==> src/rtl/moving_average_pkg.sv <==
// Shared constants and helpers for the moving-average window filter.
//   sum_w     : running-sum width for a given sample width and max window exponent
//   clamp_pow : limit a requested window exponent to the buffer's maximum
package moving_average_pkg;

  localparam int DEFAULT_DATA_W  = 10;
  localparam int DEFAULT_MAX_POW = 4;

  // Wide enough for 2^max_pow full-scale samples, so the sum cannot overflow.
  function automatic int sum_w(input int data_w, input int max_pow);
    return data_w + max_pow;
  endfunction

  function automatic int clamp_pow(input int pow, input int max_pow);
    return (pow > max_pow) ? max_pow : pow;
  endfunction

endpackage

==> src/rtl/moving_average_delay_line.sv <==
// Circular sample history for the moving-average filter.
// Write port at wr_ptr; one combinational read of the sample leaving the
// window, i.e. the one written 2^pow samples ago (offset wr_ptr - 2^pow).
// Ports:
//   clk, rst_n   : clock, async active-low reset (wr_ptr only)
//   wr_en        : store wr_data at wr_ptr and advance
//   clr          : synchronous pointer reset
//   wr_data      : sample to store
//   pow          : current window exponent
//   rd_data      : oldest sample of the current window
module moving_average_delay_line
  import moving_average_pkg::*;
#(
  parameter int DATA_W  = DEFAULT_DATA_W,
  parameter int MAX_POW = DEFAULT_MAX_POW,
  parameter int POW_W   = 3
) (
  input  logic              clk,
  input  logic              rst_n,
  input  logic              wr_en,
  input  logic              clr,
  input  logic [DATA_W-1:0] wr_data,
  input  logic [POW_W-1:0]  pow,
  output logic [DATA_W-1:0] rd_data
);

  localparam int DEPTH = 2 ** MAX_POW;

  logic [DATA_W-1:0]  mem [DEPTH];
  logic [MAX_POW-1:0] wr_ptr;
  logic [MAX_POW-1:0] rd_addr;
  logic [MAX_POW:0]   span;

  // With pow == MAX_POW the span wraps to zero: the slot about to be
  // overwritten is exactly the oldest sample.
  always_comb begin
    span    = (MAX_POW+1)'(1) << pow;
    rd_addr = wr_ptr - span[MAX_POW-1:0];
    rd_data = mem[rd_addr];
  end

  always_ff @(posedge clk or negedge rst_n) begin
    if (!rst_n)     wr_ptr <= '0;
    else if (clr)   wr_ptr <= '0;
    else if (wr_en) wr_ptr <= wr_ptr + 1'b1;
  end

  // History is not reset; the fill counter upstream masks stale entries.
  always_ff @(posedge clk) begin
    if (wr_en) mem[wr_ptr] <= wr_data;
  end

endmodule

==> src/rtl/moving_average_window.sv <==
// Boxcar moving average of unsigned samples over a runtime window of 2^P.
// Single running sum plus circular history sized for 2^MAX_POW samples.
// Ports:
//   clk, rst_n : clock, async active-low reset
//   data_i     : sample, valid with strobe_i
//   strobe_i   : sample-valid pulse
//   win_pow_i  : window exponent P (clamped to MAX_POW)
//   clear_i    : synchronous history flush (drops a same-cycle sample)
//   data_o     : average, held between strobes
//   strobe_o   : one-cycle result-valid pulse
//   warm_o     : window holds 2^P real samples
module moving_average_window
  import moving_average_pkg::*;
#(
  parameter int DATA_W  = DEFAULT_DATA_W,
  parameter int MAX_POW = DEFAULT_MAX_POW,
  parameter int POW_W   = 3
) (
  input  logic              clk,
  input  logic              rst_n,
  input  logic [DATA_W-1:0] data_i,
  input  logic              strobe_i,
  input  logic [POW_W-1:0]  win_pow_i,
  input  logic              clear_i,
  output logic [DATA_W-1:0] data_o,
  output logic              strobe_o,
  output logic              warm_o
);

  localparam int SW = sum_w(DATA_W, MAX_POW);

  logic [POW_W-1:0]  pow_q, eff_pow, pow_use;
  logic [SW-1:0]     sum, base_sum, old_ext, sum_nxt;
  logic [MAX_POW:0]  fill, base_fill, full, fill_nxt;
  logic [DATA_W-1:0] rd_data;
  logic              win_chg, accept, warm_nxt;

  moving_average_delay_line #(
    .DATA_W (DATA_W),
    .MAX_POW(MAX_POW),
    .POW_W  (POW_W)
  ) u_dly (
    .clk    (clk),
    .rst_n  (rst_n),
    .wr_en  (accept),
    .clr    (clear_i),
    .wr_data(data_i),
    .pow    (pow_q),
    .rd_data(rd_data)
  );

  // On a window change the sample (if any) starts a fresh window, so the
  // arithmetic runs from an empty sum/fill under the new exponent.
  always_comb begin
    eff_pow   = POW_W'(clamp_pow(int'(win_pow_i), MAX_POW));
    win_chg   = (eff_pow != pow_q);
    accept    = strobe_i && !clear_i;
    pow_use   = win_chg ? eff_pow : pow_q;
    base_sum  = win_chg ? '0 : sum;
    base_fill = win_chg ? '0 : fill;
    full      = (MAX_POW+1)'(1) << pow_use;
    // Missing samples count as zero until the window is full.
    old_ext   = (base_fill == full) ? SW'(rd_data) : '0;
    sum_nxt   = base_sum + SW'(data_i) - old_ext;
    fill_nxt  = (base_fill == full) ? full : base_fill + 1'b1;
    warm_nxt  = ((base_fill + 1'b1) >= full);
  end

  always_ff @(posedge clk or negedge rst_n) begin
    if (!rst_n) begin
      sum      <= '0;
      fill     <= '0;
      pow_q    <= '0;
      data_o   <= '0;
      strobe_o <= 1'b0;
      warm_o   <= 1'b0;
    end else if (clear_i) begin
      sum      <= '0;
      fill     <= '0;
      pow_q    <= eff_pow;
      strobe_o <= 1'b0;
      warm_o   <= 1'b0;
    end else begin
      strobe_o <= accept;
      pow_q    <= eff_pow;
      if (accept) begin
        sum    <= sum_nxt;
        fill   <= fill_nxt;
        warm_o <= warm_nxt;
        data_o <= DATA_W'(sum_nxt >> pow_use);
      end else if (win_chg) begin
        sum    <= '0;
        fill   <= '0;
        warm_o <= 1'b0;
      end
    end
  end

endmodule

==> config.mk <==
export PLATFORM = ihp-sg13g2
export DESIGN_NAME = moving_average_window
export DESIGN_NICKNAME = d
export VERILOG_FILES = /design/src/rtl/moving_average_pkg.sv /design/src/rtl/moving_average_delay_line.sv /design/src/rtl/moving_average_window.sv
export SDC_FILE = /design/constraint.sdc
export NUM_CORES = 1
export LEC_CHECK = 0
export ABC_CLOCK_PERIOD_IN_PS = 4000
export BUFFER_PORTS_ARGS = -buffer_cell sg13g2_buf_2
export CAP_MARGIN = 20
export CORE_UTILIZATION = 60
export DETAILED_ROUTE_END_ITERATION = 12
export GPL_TIMING_DRIVEN = 0
export PLACE_DENSITY = 0.8
export SLEW_MARGIN = 20
export SYNTH_ARGS = -nofsm -noshare
export SYNTH_HDL_FRONTEND = slang
export SYNTH_HIERARCHICAL = 1
export SYNTH_SLANG_ARGS = --single-unit
==> constraint.sdc <==
create_clock -name clk -period 4 [get_ports clk]
set_input_delay 0.4 -clock clk [delete_from_list [all_inputs] [get_ports clk]]
set_output_delay 0.4 -clock clk [all_outputs]
set_load 0.02 [all_outputs]
==> results by group <==
Layout
  – Share of cells above drive strength 1: 11.64%
  – Final design area excluding fillers: 0.02422 mm^2
  – Fillers: 1412
  – Most frequent cells in the layout: dfrbpq_1, mux2_1, tiehi
  – Commonest non-fill, non-tap cell in the layout: dfrbpq_1
  – N_diodes: 0
  – Nets: 1370
  – Layout area overhead: 18.24%

Clocking
  – Sink Count: 198
  – CTS clk-pin slew, worst paths: 30 ps
  – Worst skew pair latency: 380 ps
  – CTS tree: done
  – Max Root-Sink Buffers: 3
  – Clock Tree Root: buf_8
  – Cts bufs inserted: 49
  – Max H-tree Level: 5

Placed design
  – Place WS: -541.8 ps
  – Hpwl dp: 31090 um
  – Port bufs: 24
  – Routability congestion estimate: 0.4531
  – Post-DP Area: 0.02239 mm^2

Synthesis
  – Flops & latches, synth: 198
  – Yosys cell types: 37
  – Synth Flop Type: dfrbpq_1
  – Cell count after synthesis: 1032
  – Sequential element share of the synthesized area: 47.36%
  – Syn Std Cell Area: 0.02048 mm^2
  – Number of synthesis warnings: 4
  – Syn Area/Cell: 19.85 um^2

STA
  – Minimum clock period: 3799 ps
  – Final period util: 94.99%
  – Max-fanout violation count: 1
  – Final Hold Viols: 0
  – Fin. max-slew vios: 0
  – Fmax: 0.2632 GHz
  – Final WS setup: 200.5 ps
  – Skew final: 9.148 ps
  – Actual slew at the worst max-slew pin: 428.3 ps
  – # setup viols final: 0
  – Max-slew headroom: 82.92%
  – Fin Setup TNS: 0 ps

Worst setup path
  – Slowest stage delay, CP: 260 ps
  – Slowest cell on crit path: nand4_1
  – CP required: 4250 ps
  – Critical path class: register to register
  – Worst-path fanout max: 8
  – Cell mode on critical path: a22oi_1
  – Critical path endpoint category: register
  – Type of origin of the critical path: register
  – CP arrival: 4050 ps

Route
  – Drc violations: 0
  – DRT Wirelength: 41770 um
  – Post-DR vias/cell: 6.568
  – Post-DRT Antenna Nets: 0
  – Pre-antenna DRT Iters: 5
  – Via count: 8913
  – Wire per inst: 30.78 um
  – Iter 0 DRT Violations: 528

Floorplan
  – Tap cell count: 0
  – Core outline area: 0.03344 mm^2
  – Die height: 219.8 um
  – Die footprint: 0.04829 mm^2
  – I/O pins: 29
  – Starting density of the core: 61.24%
  – Standard-cell rows: 48
  – Die W: 219.8 um

Global route
  – Largest net degree at the start of global routing: 17
  – Initial antenna violation count: 0
  – Gr ovfl total: 0
  – All-Layer GR Usage: 11.52%
  – Vias in the first global route: 8960
  – First-pass GRT wire length: 64030 um

Hold path
  – HP Class: primary input to register

Power and ir drop
  – Leakage power: 747.5 nW
  – Power Dens Cells: 232.6 mW/mm^2
  – VDD IR max: 11.37 mV

Outcome
  – Status: complete, but fails checks
  – Violated checks: fanout limit

Job
  – # Max-Cap Violations: 0
[sequential cells by signal (all words and copies together), names as in the netlist]
signal	cells
fill	5
data_o	10
u_dly/wr_ptr	4
sum	14
warm_o	1
u_dly/mem	160
pow_q	3
strobe_o	1
[cell type report]
type,count,area [um^2],share of cell area (%)
flip-flops and latches,198,9702,40.06
tie cells,160,1161,4.795
clock buffers,49,1504,6.211
plain buffers,94,1096,4.525
inverters,32,176.0,0.7268
multi-input cells,707,9573,39.53
repair buffers,111,972.5,4.016
clock inverters,6,32.66,0.1349
[metrics by stage]
stage	util (%)	hold WS (ps)	power, mW	cells
after floorplan	-	298.6	3.562	1191
after global placement	65.34	273.4	3.738	1215
after detailed placement	66.95	276.8	3.785	1289
after CTS	71.89	122.5	5.604	1353
after global routing	72.41	92.69	5.793	1357
final	72.41	145.1	5.634	1357
[Yosys cell counts, drive strengths merged, types with 5 or more instances]
cell type  count  area share [%]
dfrbpq       198              47
xnor2         28             2.0
inv           32            0.85
and4           7            0.50
nand3         29             1.3
o21ai         47             2.1
mux4          40             7.4
buf           94             5.3
xor2          12            0.85
mux2         180              16
nand2         71             2.5
and3           5            0.31
a21o          14            0.88
a21oi         54             2.4
nor3          24             1.1
nor2b         11            0.49
and2          12            0.53
nand2b        13            0.58
a221oi        11            0.78
nand4         10            0.53
nor4           7            0.48
a22oi         37             2.0
or2            8            0.35
nand3b         6            0.37
nor2          76             2.7
[report_power, final]
| group | switching, mW | internal (mW) |
|---|---|---|
| clock network | 0.626 | 1.19 |
| registers | 0.0510 | 2.87 |
| logic | 0.457 | 0.436 |
| total | 1.13 | 4.50 |
[final timing paths]
path / start / endpoint / slack [ps] / cells after the start
worst min register to register: data_o[1]$_DFFE_PN0P_ / data_o[1]$_DFFE_PN0P_ / 280 / 2
min in group asynchronous: rst_n / sum[5]$_DFF_PN0_ / 430 / 2
worst max register to register: pow_q[1]$_DFF_PN0_ / data_o[6]$_DFFE_PN0P_ / 200 / 26
max in group asynchronous: rst_n / u_dly/wr_ptr[3]$_DFFE_PN0P_ / 3270 / 3
worst min-delay path: win_pow_i[2] / pow_q[2]$_DFF_PN0_ / 150 / 1
worst max-delay path: pow_q[1]$_DFF_PN0_ / data_o[6]$_DFFE_PN0P_ / 200 / 26
[logic make-up after synthesis]
group                  Yosys count  share of synthesized area (%)
AND/OR/NAND/NOR                284                          12.12
buffers and inverters          126                          6.157
XOR/XNOR                        40                          2.835
multiplexers                   220                          23.40
AO/OA/AOI/OAI                  163                          8.091
flip-flops                     198                          47.36
other                            1                        0.03544
[metal layers]
layer / vias up / wire, um / GRT usage (%)
Metal5: - / 106 / 0.02175
Metal4: 12 / 2577 / 0.4281
Metal3: 357 / 17700 / 17.72
Metal2: 4166 / 21390 / 29.12
Metal1: 4378 / - / -
[what timing repair did]
action	in CTS	in global routing
hold endpoints to repair	0	0
endpoints found under the setup margin	11	11
hold buffers	0	0
pin swaps	6	11
setup buffers	9	4
gates resized for setup	9	30
[worst max-delay path: cells and delay by family (launching register included)]
family	cells	cell delay, ps
compound gates	10	1250
simple gates	7	1030
buf+inv	6	680
mux	2	270
flops	1	230
xor+xnor	1	220
Note: power is estimated with default switching activity, not from simulation.
